**config.mk**
```make
export PLATFORM = ihp-sg13g2
export DESIGN_NAME = tdm_demux4
export DESIGN_NICKNAME = d
export VERILOG_FILES = /design/src/rtl/tdm_demux4.sv
export SDC_FILE = /design/constraint.sdc
export NUM_CORES = 1
export LEC_CHECK = 0
export BUFFER_PORTS_ARGS = -buffer_cell sg13g2_buf_2
export CAP_MARGIN = 20
export CORE_MARGIN = 25
export CORE_UTILIZATION = 25
export CTS_BUF_LIST = sg13g2_buf_8
export CTS_CLUSTER_SIZE = 4
export DETAILED_ROUTE_END_ITERATION = 8
export MAX_ROUTING_LAYER = Metal4
export PLACE_DENSITY = 0.49
export SYNTH_ARGS = -nofsm -noshare
export SYNTH_HDL_FRONTEND = slang
export SYNTH_SLANG_ARGS = --single-unit
```
**constraint.sdc**
```tcl
create_clock -name clk -period 0.9 [get_ports clk]
set_input_delay 0.18 -clock clk [delete_from_list [all_inputs] [get_ports clk]]
set_output_delay 0.18 -clock clk [all_outputs]
set_load 0.01 [all_outputs]
```
**src/rtl/tdm_demux4.sv**
```systemverilog
// -----------------------------------------------------------------------------
// tdm_demux4
//   Receive end of a 4:1 slot-multiplexed link. Beats tagged with start-of-frame
//   are steered into slots 0..3. A completed frame is published atomically to
//   four lane registers with a one-cycle out_valid pulse. An early SOF aborts
//   the frame in progress and raises frame_err. Beats that arrive while no
//   frame is open are counted in a saturating drop counter.
//
// Ports
//   clk                  rising-edge clock
//   rst_n                asynchronous active-low reset
//   in_valid             beat present this cycle
//   in_sof               beat is slot 0 of a frame (qualified by in_valid)
//   in_data   [W-1:0]    beat payload
//   out_data0..3 [W-1:0] lane registers, slots 0..3 of the last good frame
//   out_valid            one-cycle pulse when out_data0..3 are updated
//   frame_err            one-cycle pulse when a partial frame is aborted
//   drop_cnt [DCNT_W-1:0] saturating count of beats discarded while hunting
// -----------------------------------------------------------------------------
module tdm_demux4 #(
  parameter int W      = 8,
  parameter int DCNT_W = 8
) (
  input  logic              clk,
  input  logic              rst_n,
  input  logic              in_valid,
  input  logic              in_sof,
  input  logic [W-1:0]      in_data,
  output logic [W-1:0]      out_data0,
  output logic [W-1:0]      out_data1,
  output logic [W-1:0]      out_data2,
  output logic [W-1:0]      out_data3,
  output logic              out_valid,
  output logic              frame_err,
  output logic [DCNT_W-1:0] drop_cnt
);

  typedef enum logic {
    HUNT = 1'b0,
    RECV = 1'b1
  } state_t;

  state_t       state;
  logic [1:0]   slot;

  // Slots 0..2 are staged here; the slot-3 beat goes straight to out_data3 so
  // the whole frame lands in the lane registers on the same edge.
  logic [W-1:0] shadow [0:2];

  // Control path and all outputs. Pulses default low every cycle.
  // NOTE: sequential state uses non-blocking assignments so every register
  // samples pre-edge values, regardless of statement order in the block.
  always_ff @(posedge clk or negedge rst_n) begin
    if (!rst_n) begin
      state     <= HUNT;
      slot      <= 2'd0;
      out_data0 <= '0;
      out_data1 <= '0;
      out_data2 <= '0;
      out_data3 <= '0;
      out_valid <= 1'b0;
      frame_err <= 1'b0;
      drop_cnt  <= '0;
    end else begin
      out_valid <= 1'b0;
      frame_err <= 1'b0;
      if (in_valid) begin
        unique case (state)
          HUNT: begin
            if (in_sof) begin
              slot  <= 2'd1;
              state <= RECV;
            end else if (drop_cnt != {DCNT_W{1'b1}}) begin
              drop_cnt <= drop_cnt + 1'b1;
            end
          end
          RECV: begin
            if (in_sof) begin
              // Abort the partial frame; this SOF opens the next one.
              frame_err <= 1'b1;
              slot      <= 2'd1;
            end else if (slot == 2'd3) begin
              out_data0 <= shadow[0];
              out_data1 <= shadow[1];
              out_data2 <= shadow[2];
              out_data3 <= in_data;
              out_valid <= 1'b1;
              slot      <= 2'd0;
              state     <= HUNT;
            end else begin
              slot <= slot + 2'd1;
            end
          end
          default: state <= HUNT;
        endcase
      end
    end
  end

  // Shadow staging registers.
  // NOTE: the shadow array is deliberately not reset: it is never observed
  // before being written by a fresh frame, and leaving it out of the reset
  // tree keeps it plain storage.
  always_ff @(posedge clk) begin
    if (in_valid) begin
      if (in_sof) begin
        shadow[0] <= in_data;
      end else if (state == RECV) begin
        case (slot)
          2'd1:    shadow[1] <= in_data;
          2'd2:    shadow[2] <= in_data;
          default: ;
        endcase
      end
    end
  end

endmodule
```
==> metrics.yaml, run 1 <==
timing:
  fin_crit_ps: 948
  slew_headroom_pct: 92.7
  whs_ps: 170
  rsz0062_at_grt: "true"
  fmax_ghz: 1.05
  setup_viol: 29
  worst_pin_slew_ps: 184
  finalClockSkew_ps: 2.20
  drv_slew: 0
  layout_setup_ws_ps: -48.0
  hold_viol_final: 0
  fanout_violations: 1
  fin_crit_sh_pct: 105
grt:
  grt_start_max_net_pins: 17
  grt_pass1_vias: 1938
  grt.total_usage_pct: 5.01
  grt_pass1_wl_um: 14000
  overflow: 0
  antenna_found_initial: 0
clock_tree:
  cts_hold_buf: 0
  cts_buffers: 17
  root_buffer: "buf_8"
  cts_max_path_buffers: 2
  cts_tree: "done"
  cts_max_level: 4
  path_clk_slew_ps: 30
  numClockSinks: 69
  clk-insertion-delay-late_ps: 220
routing:
  wl_per_cell_um: 28.3
  routed_wirelength_um: 9360
  ant_nets: 0
  top_layer_used: "Metal4"
  dr.pass1.iters: 4
  drc_errors: 0
  wl_metal2_um: 4870
  wl_metal4_um: 47
  drt-initial-drc-count: 25
  vias: 1737
  wl_metal3_um: 4440
  avgViaCountPerCell: 5.25
final_layout:
  mostFrequentLayoutCell: "dfrbpq_1"
  utilization_pct: 33.4
  layout.area.seq_um2: 3390
  fin_area_um2: 6600
  final_nets: 334
  multiInputGateArea_um2: 1490
  most-common-layout-cells: "64 x dfrbpq_1, 61 x buf_2, 57 x mux2_1, 31 x buf_1, 26 x buf_8"
  num_antenna_cells: 0
  fillers: 1255
  drive_above_1_share_pct: 31.7
  area_growth_pct: 31.0
critical_path:
  arrival_ps: 1050
  worst-path-max-fanout: 8
  cp_data_required_time_ps: 1000
  worstSetupPathType: "reg -> reg"
  critPathLaunchType: "flop"
  cp-end-kind: "flop"
die:
  die_h_um: 192
  core_area_um2: 19700
  die_w_um: 192
  num_tap_cells: 0
  initial_core_util_pct: 25.5
  io_pins: 54
  rows: 37
  dieArea_um2: 36800
yosys:
  avgSynthCellArea_um2: 27.8
  ys_seq_area_share_pct: 67.1
  syn_inst: 181
  synthDistinctLibCells: 24
  synth_seq_cells: 69
  yosys_warnings: 1
  synthesis.area_um2: 5040
run_status:
  failed_checks: "max-fanout violations, negative setup slack"
  run_status: "finished with violations"
run:
  cap_violations: 0
placement:
  gp_congestion: 0.623
  portBuffers: 53
  post_dp_cell_area_um2: 6030
  hpwl_um: 7140
  pre_cts_slack_ps: -107
pwr:
  ir_drop_v: 0.0190
  leakage_nw: 867
  finalPower_mw: 10.4
  power.density_nw_per_um2: 1580
worst_hold_path:
  hold_class: "in -> reg"
[through the flow]
| step | TNS [ps] | std cells |
|---|---|---|
| finish | -1140 | 331 |
| global route | -3720 | 331 |
| floorplan | -1310 | 204 |
| CTS | -130 | 325 |
| detailed placement | -5190 | 291 |
| global placement | -4310 | 291 |
[power by group]
group / internal [mW] / switching (mW) / total, mW
Clock: 1.41 / 0.880 / 2.29
Combinational: 1.19 / 0.806 / 2.00
Sequential: 5.76 / 0.401 / 6.16
Total: 8.36 / 2.09 / 10.4
[sequential cells by signal, summed over array words and instances, names as in the netlist]
signal	count
shadow	24
state	1
out_data0	8
out_valid	1
frame_err	1
drop_cnt	8
out_data2	8
slot	2
out_data3	8
out_data1	8
[cell usage after synthesis]
| cell | instances | area share [%] |
|---|---|---|
| nand2_1 | 5 | 0.72 |
| buf_1 | 1 | 0.14 |
| nand2b_1 | 1 | 0.18 |
| a21oi_1 | 8 | 1.4 |
| nand4_1 | 1 | 0.22 |
| and3_1 | 2 | 0.50 |
| dfrbpq_1 | 69 | 67 |
| tiehi | 1 | 0.14 |
| a22oi_1 | 1 | 0.22 |
| nand3_1 | 4 | 0.72 |
| o21ai_1 | 1 | 0.18 |
| nor2_2 | 1 | 0.22 |
| inv_1 | 3 | 0.32 |
| mux2_1 | 57 | 21 |
| and4_1 | 3 | 0.86 |
| inv_4 | 1 | 0.22 |
| inv_8 | 1 | 0.36 |
| nand2_2 | 1 | 0.22 |
| nor2b_1 | 2 | 0.36 |
| buf_16 | 1 | 0.90 |
| nor4_2 | 2 | 0.86 |
| a21o_1 | 4 | 1.0 |
| nor2_1 | 8 | 1.2 |
| buf_8 | 3 | 1.4 |
[cell type report]
class                   count  share of cell area, %
tie cells                  24                   2.64
multi-input cells         101                   22.6
inverters                   5                  0.688
repair buffers            104                   15.7
clock inverters            11                  0.908
flip-flops and latches     69                   51.4
clock buffers              17                   6.08
[path summary, 6_finish.rpt]
| path | startpoint | depth (start not counted) | end | slack [ps] |
|---|---|---|---|---|
| hold / removal | in_sof | 2 | frame_err | 170 |
| min in group asynchronous | rst_n | 1 | drop_cnt[2] | 220 |
| setup / recovery | slot[1] | 6 | out_data3[6] | -50 |
| hold reg to reg | shadow[1][7] | 1 | out_data1[7] | 310 |
| setup reg to reg | slot[1] | 6 | out_data3[6] | -50 |
| max in group asynchronous | rst_n | 3 | out_data3[0] | 420 |
[worst max-delay path, stage by stage, from the launching register on]
cell      delay, ps
dfrbpq_2        200
nand3_1         100
buf_2           100
nor2_2           80
buf_8           110
buf_8            90
mux2_1          150
[layer usage]
layer | global-route usage (%) | vias up
Metal2 | 8.36 | 760
Metal3 | 6.30 | 5
Metal4 | 0 | 0
Metal5 | - | -
Metal1 | - | 972
[logic make-up (layout without fill, tap and decap cells)]
family,Yosys count,count (layout),synth area share (%)
buf+inv,10,137,3.35
compound gates,14,14,2.85
flops,69,69,67.1
simple gates,30,30,6.02
mux,57,57,20.5
other cells,1,24,0.144
[timing repair]
item,in CTS,in global routing
setup buffers,6,6
gates resized for setup,3,6
pin swaps,5,6
setup endpoints to repair,43,54
(Power assumes the default switching activity.)
==> run 2, diff against run 1 <==
- clock period: 0.9 -> 0.8 ns (I/O delays scaled with it)
==> metrics.yaml, run 2 (synthesized netlist as in run 1, its figures left out) <==
die:
  rows: 37  # unchanged
  dieArea_um2: 36800  # unchanged
  die_w_um: 192  # unchanged
  core_area_um2: 19700  # unchanged
  num_tap_cells: 0  # unchanged
  die_h_um: 192  # unchanged
  io_pins: 54  # unchanged
  initial_core_util_pct: 25.5  # unchanged
clock_tree:
  root_buffer: "buf_8"
  path_clk_slew_ps: 30  # about the same
  cts_max_level: 4  # unchanged
  cts_hold_buf: 0  # unchanged
  cts_tree: "done"
  clk-insertion-delay-late_ps: 220  # about the same
  numClockSinks: 69  # unchanged
  cts_max_path_buffers: 2  # unchanged
  cts_buffers: 17  # unchanged
timing:
  slew_headroom_pct: 94.1  # +1.5 points
  drv_slew: 0  # unchanged
  fmax_ghz: 1.09  # +3.0%
  rsz0062_at_grt: "true"
  fin_crit_sh_pct: 115  # +9.7 points
  fanout_violations: 1  # unchanged
  worst_pin_slew_ps: 147  # -36.9 ps
  finalClockSkew_ps: 2.83  # +0.636 ps
  setup_viol: 56  # +93%
  fin_setup_tns_ps: -5120  # -3980 ps
  hold_viol_final: 0  # unchanged
  fin_crit_ps: 920  # -27.9 ps
  layout_setup_ws_ps: -120  # -72.1 ps
pwr:
  power.density_nw_per_um2: 1760  # +11%
  p_clk_share_pct: 21.5  # -0.4 points
  p_switching_mw: 2.37  # +14%
  finalPower_mw: 11.9  # +14%
  leakage_nw: 858  # -1.1%
  power_frac_seq_pct: 57.9  # -1.1 points
  ir_drop_v: 0.00908  # -52%
  comb_power_share_pct: 20.6  # +1.5 points
  intPower_mw: 9.56  # +14%
  swShare_pct: 19.9  # -0.10 points
placement:
  dp.cells: 294  # +1.0%
  hpwl_um: 7010  # -1.9%
  gp_congestion: 0.634  # +1.7%
  portBuffers: 53  # unchanged
  pre_cts_slack_ps: -180  # -73.1 ps
worst_hold_path:
  min_to: "out_data3[6]"
  hold_depth: 2  # unchanged
  min_from: "in_data[6]"
  hold_class: "in -> reg"
grt:
  grt_start_max_net_pins: 17  # unchanged
  grt_pass1_vias: 1976  # +2.0%
  grt.total_usage_pct: 5.11  # +0.096 points
  antenna_found_initial: 0  # unchanged
  grt_pass1_wl_um: 14300  # +2.1%
  overflow: 0  # unchanged
critical_path:
  arrival_ps: 1020  # -30 ps
  crit_path_max_incr_delay_ps: 190  # about the same
  worstReg2RegEnd: "shadow[2][7]"
  rrSetupSlack_ps: -120  # -70 ps
  cp-end-kind: "flop"
  cp_data_required_time_ps: 900  # -100 ps
  cp_slowest_cell: "dfrbpq_2"
  worstPathCellList: "buf_2, buf_1, nor4_2, buf_8, mux2_1"
  worstSetupPathType: "reg -> reg"
  critPathLaunchType: "flop"
  reg2reg_from: "slot[0]"
  worst-path-max-fanout: 8  # unchanged
  ff2ff_path_depth: 5  # -1
final_layout:
  largest_reg_flops: 24  # unchanged
  final_nets: 335  # +0.30%
  fin_cells: 332  # +0.30%
  area_growth_pct: 34.7
  num_antenna_cells: 0  # unchanged
  top_register: "shadow"
  mostFrequentLayoutCell: "buf_2"
  drive_above_1_share_pct: 36.4  # +4.7 points
  most-common-layout-cells: "65 x buf_2, 62 x dfrbpq_1, 57 x mux2_1, 28 x buf_8, 24 x tiehi"
routing:
  ant_nets: 0  # unchanged
  drt-initial-drc-count: 39  # +56%
  vias: 1765  # +1.6%
  drc_errors: 0  # unchanged
  routed_wirelength_um: 9360  # unchanged
  avgViaCountPerCell: 5.32  # +1.3%
  wl_metal3_um: 4390  # -1.2%
  wl_per_cell_um: 28.2  # -0.30%
  wl_metal2_um: 4960  # +2.0%
  wl_metal4_um: 3  # -94%
  dr.pass1.iters: 4  # unchanged
run_status:
  failed_checks: "max-fanout violations, negative setup slack"
  run_status: "finished with violations"
run:
  cap_violations: 0  # unchanged
[run 2: cell count changes in the layout (fill, tap and decap cells not counted), sizes merged]
cell,before,now
buf,121,122
[run 2: worst max-delay path by stage]
stage	start	endpoint	cells after the start
after floorplan	state	shadow[2][0]	3
after global placement	in_valid	out_data2[6]	6
final	slot[0]	shadow[2][7]	5
after CTS	slot[0]	shadow[1][5]	5
after detailed placement	in_valid	shadow[1][5]	6
after global routing	slot[0]	shadow[1][5]	5
[run 2: final cells by class]
type                            count  area, um^2
Clock buffer                       17         401
Clock inverter                     11        59.9
Fill cell                        1247       13000
Inverter                            5        49.0
Multi-Input combinational cell    101        1510
Sequential cell                    69        3390
Tie cell                           24         174
Timing Repair Buffer              105        1200
[run 2: worst max-delay path, delay by kind of cell, from the launching register on]
kind,cells,cell delay (ps)
buffers and inverters,3,290
DFF,1,190
muxes,1,160
and+or+nand+nor,1,170
[run 2: stage by stage]
stage               utilization, %  hold slack [ps]  area (um^2)
floorplan                        -              253         5220
global placement              30.8              293         6070
detailed placement            30.8              298         6070
CTS                           34.1              142         6730
global route                  34.4              137         6790
finish                        34.4              156         6790
[run 2: what timing repair did]
item | CTS | global route
endpoints found under the setup margin | 55 | 63
cloned | 0 | 0
pin swaps | 6 | 10
setup buffers | 10 | 19
resized for setup | 10 | 15
[run 2: metal layers]
metal | GRT usage (%) | part of all wire (%)
Metal2 | 8.64 | 53
Metal5 | - | 0
Metal4 | 0 | 0.032
Metal3 | 6.33 | 47
[run 2: power by group through the flow]
stage / registers, mW / logic, mW / clock network [mW]
finish: 6.92 / 2.46 / 2.56
global route: 7.06 / 2.72 / 2.78
CTS: 6.95 / 2.45 / 2.63
detailed placement: 6.98 / 2.32 / 0
global placement: 6.97 / 2.29 / 0
floorplan: 7.07 / 0.985 / 0
==> run 3, diff against run 2 <==
- PLACE_DENSITY: 0.49 -> 0.48
- TNS_END_PERCENT: default -> 10
- clock period: 0.8 -> 1.01 ns (I/O delays scaled with it)
==> metrics.yaml, run 3 (synthesized netlist as in run 1, its figures left out) <==
die:
  die_w_um: 192  # unchanged
  die_h_um: 192  # unchanged
  dieArea_um2: 36800  # unchanged
  core_area_um2: 19700  # unchanged
  rows: 37  # unchanged
  io_pins: 54  # unchanged
  num_tap_cells: 0  # unchanged
  initial_core_util_pct: 25.5  # unchanged
routing:
  routed_wirelength_um: 9050  # -3.2%
  dr.pass1.iters: 4  # unchanged
  avgViaCountPerCell: 5.40  # +1.6%
  wl_metal2_um: 4740  # -4.4%
  wl_metal4_um: 22  # +630%
  ant_nets: 0  # unchanged
  top_layer_used: "Metal4"
  drc_errors: 0  # unchanged
  wl_per_cell_um: 28.8  # +2.3%
  wl_metal3_um: 4290  # -2.3%
  vias: 1696  # -3.9%
  drt-initial-drc-count: 42  # +7.7%
grt:
  overflow: 0  # unchanged
  antenna_found_initial: 0  # unchanged
  grt.total_usage_pct: 4.94  # -0.16 points
  grt_pass1_wl_um: 13600  # -4.9%
  grt_start_max_net_pins: 17  # unchanged
  grt_pass1_vias: 1917  # -3.0%
clock_tree:
  cts_max_level: 4  # unchanged
  cts_hold_buf: 0  # unchanged
  cts_tree: "done"
  root_buffer: "buf_8"
  numClockSinks: 69  # unchanged
  clk-insertion-delay-late_ps: 220  # about the same
  cts_max_path_buffers: 2  # unchanged
  cts_buffers: 17  # unchanged
  path_clk_slew_ps: 30  # about the same
worst_hold_path:
  hold_class: "in -> reg"
critical_path:
  reg2reg_from: "slot[0]"
  worstReg2RegEnd: "out_data1[5]"
  worstSetupPathType: "reg -> reg"
  worstPathCellList: "nand3_1, nor2_2, buf_4, buf_16, mux2_1"
  cp_slowest_cell: "dfrbpq_1"
  critPathLaunchType: "flop"
  arrival_ps: 1060  # +40 ps
  cp-end-kind: "flop"
  cp-startpoint: "slot[0]"
  cp_data_required_time_ps: 1120  # +220 ps
  crit_path_max_incr_delay_ps: 220  # +30 ps
  rrSetupSlack_ps: 50  # +170 ps
  crit_path_end: "out_data1[5]"
  worst-path-max-fanout: 8  # unchanged
  ff2ff_path_depth: 5  # unchanged
timing:
  worst_pin_slew_ps: 203  # +56.4 ps
  finalClockSkew_ps: 3.39  # +0.553 ps
  setup_viol: 0  # -100%
  slew_headroom_pct: 91.9  # -2.3 points
  fmax_ghz: 1.05  # -3.7%
  drv_slew: 0  # unchanged
  fanout_violations: 1  # unchanged
  fin_crit_ps: 955  # +35.0 ps
  fin_crit_sh_pct: 94.6  # -20 points
  hold_viol_final: 0  # unchanged
  whs_ps: 170  # +13.4 ps
final_layout:
  drive_above_1_share_pct: 31.2  # -5.2 points
  utilization_pct: 32.8  # -1.6 points
  layout.area.seq_um2: 3380  # -0.32%
  area_growth_pct: 28.5
  most-common-layout-cells: "68 x dfrbpq_1, 59 x buf_2, 57 x mux2_1, 24 x buf_8, 24 x tiehi"
  fillers: 1266  # +1.5%
  multiInputGateArea_um2: 1490  # -1.2%
  largest_reg_flops: 24  # unchanged
  top_register: "shadow"
  mostFrequentLayoutCell: "dfrbpq_1"
  num_antenna_cells: 0  # unchanged
  final_nets: 317  # -5.4%
placement:
  portBuffers: 53  # unchanged
  hpwl_um: 6920  # -1.2%
  gp_congestion: 0.609  # -3.9%
pwr:
  ir_drop_v: 0.0104  # +15%
  leakage_nw: 872  # +1.6%
  power.density_nw_per_um2: 1430  # -19%
  finalPower_mw: 9.23  # -23%
run_status:
  failed_checks: "max-fanout violations"
  run_status: "finished with violations"
run:
  cap_violations: 0  # unchanged
-- run 3: metrics by stage --
stage / area (um^2) / TNS (ps) / setup WS, ps / cells
global route: 6470 / -15.1 / -6.61 / 314
floorplan: 5200 / 0 / 13.2 / 204
CTS: 6400 / 0 / 4.17 / 313
finish: 6470 / 0 / 54.9 / 314
global placement: 5940 / -166 / -26.7 / 285
detailed placement: 5940 / -298 / -40.0 / 285
-- run 3: worst min-delay path by stage --
stage	startpoint	to	slack (ps)	cells past startpoint
6_report	in_sof	slot[0]	170	3
3_5_place_dp	drop_cnt[5]	drop_cnt[5]	300	2
5_1_grt	in_sof	slot[0]	170	3
3_3_place_gp	drop_cnt[7]	drop_cnt[7]	290	1
4_1_cts	in_sof	slot[0]	150	3
2_1_floorplan	in_sof	slot[0]	290	2
-- run 3: worst max-delay path: cells and delay by family (launching register included) --
family | cells | cell delay [ps]
flops | 1 | 220
buf+inv | 2 | 220
mux | 1 | 150
simple gates | 2 | 240
-- run 3: repair_timing --
action | CTS | global route
gates resized for setup | 0 | 11
setup buffers | 0 | 1
endpoints found under the setup margin | 0 | 26
-- run 3: routing by layer --
metal	track usage [%]	vias up
Metal3	6.33	6
Metal1	-	936
Metal4	0	0
Metal5	-	-
Metal2	8.10	754
-- run 3: layout make-up --
class                           count  share of cell area, %
Inverter                            5                  0.729
Timing Repair Buffer               87                   14.2
Sequential cell                    69                   52.3
Multi-Input combinational cell    101                   23.0
Tie cell                           24                   2.69
Clock buffer                       17                   6.20
Clock inverter                     11                  0.925
-- run 3: where the power goes --
group,total [mW],internal (mW),switching (mW)
Sequential,5.47,5.12,0.351
Clock,2.02,1.25,0.769
Combinational,1.74,1.04,0.695
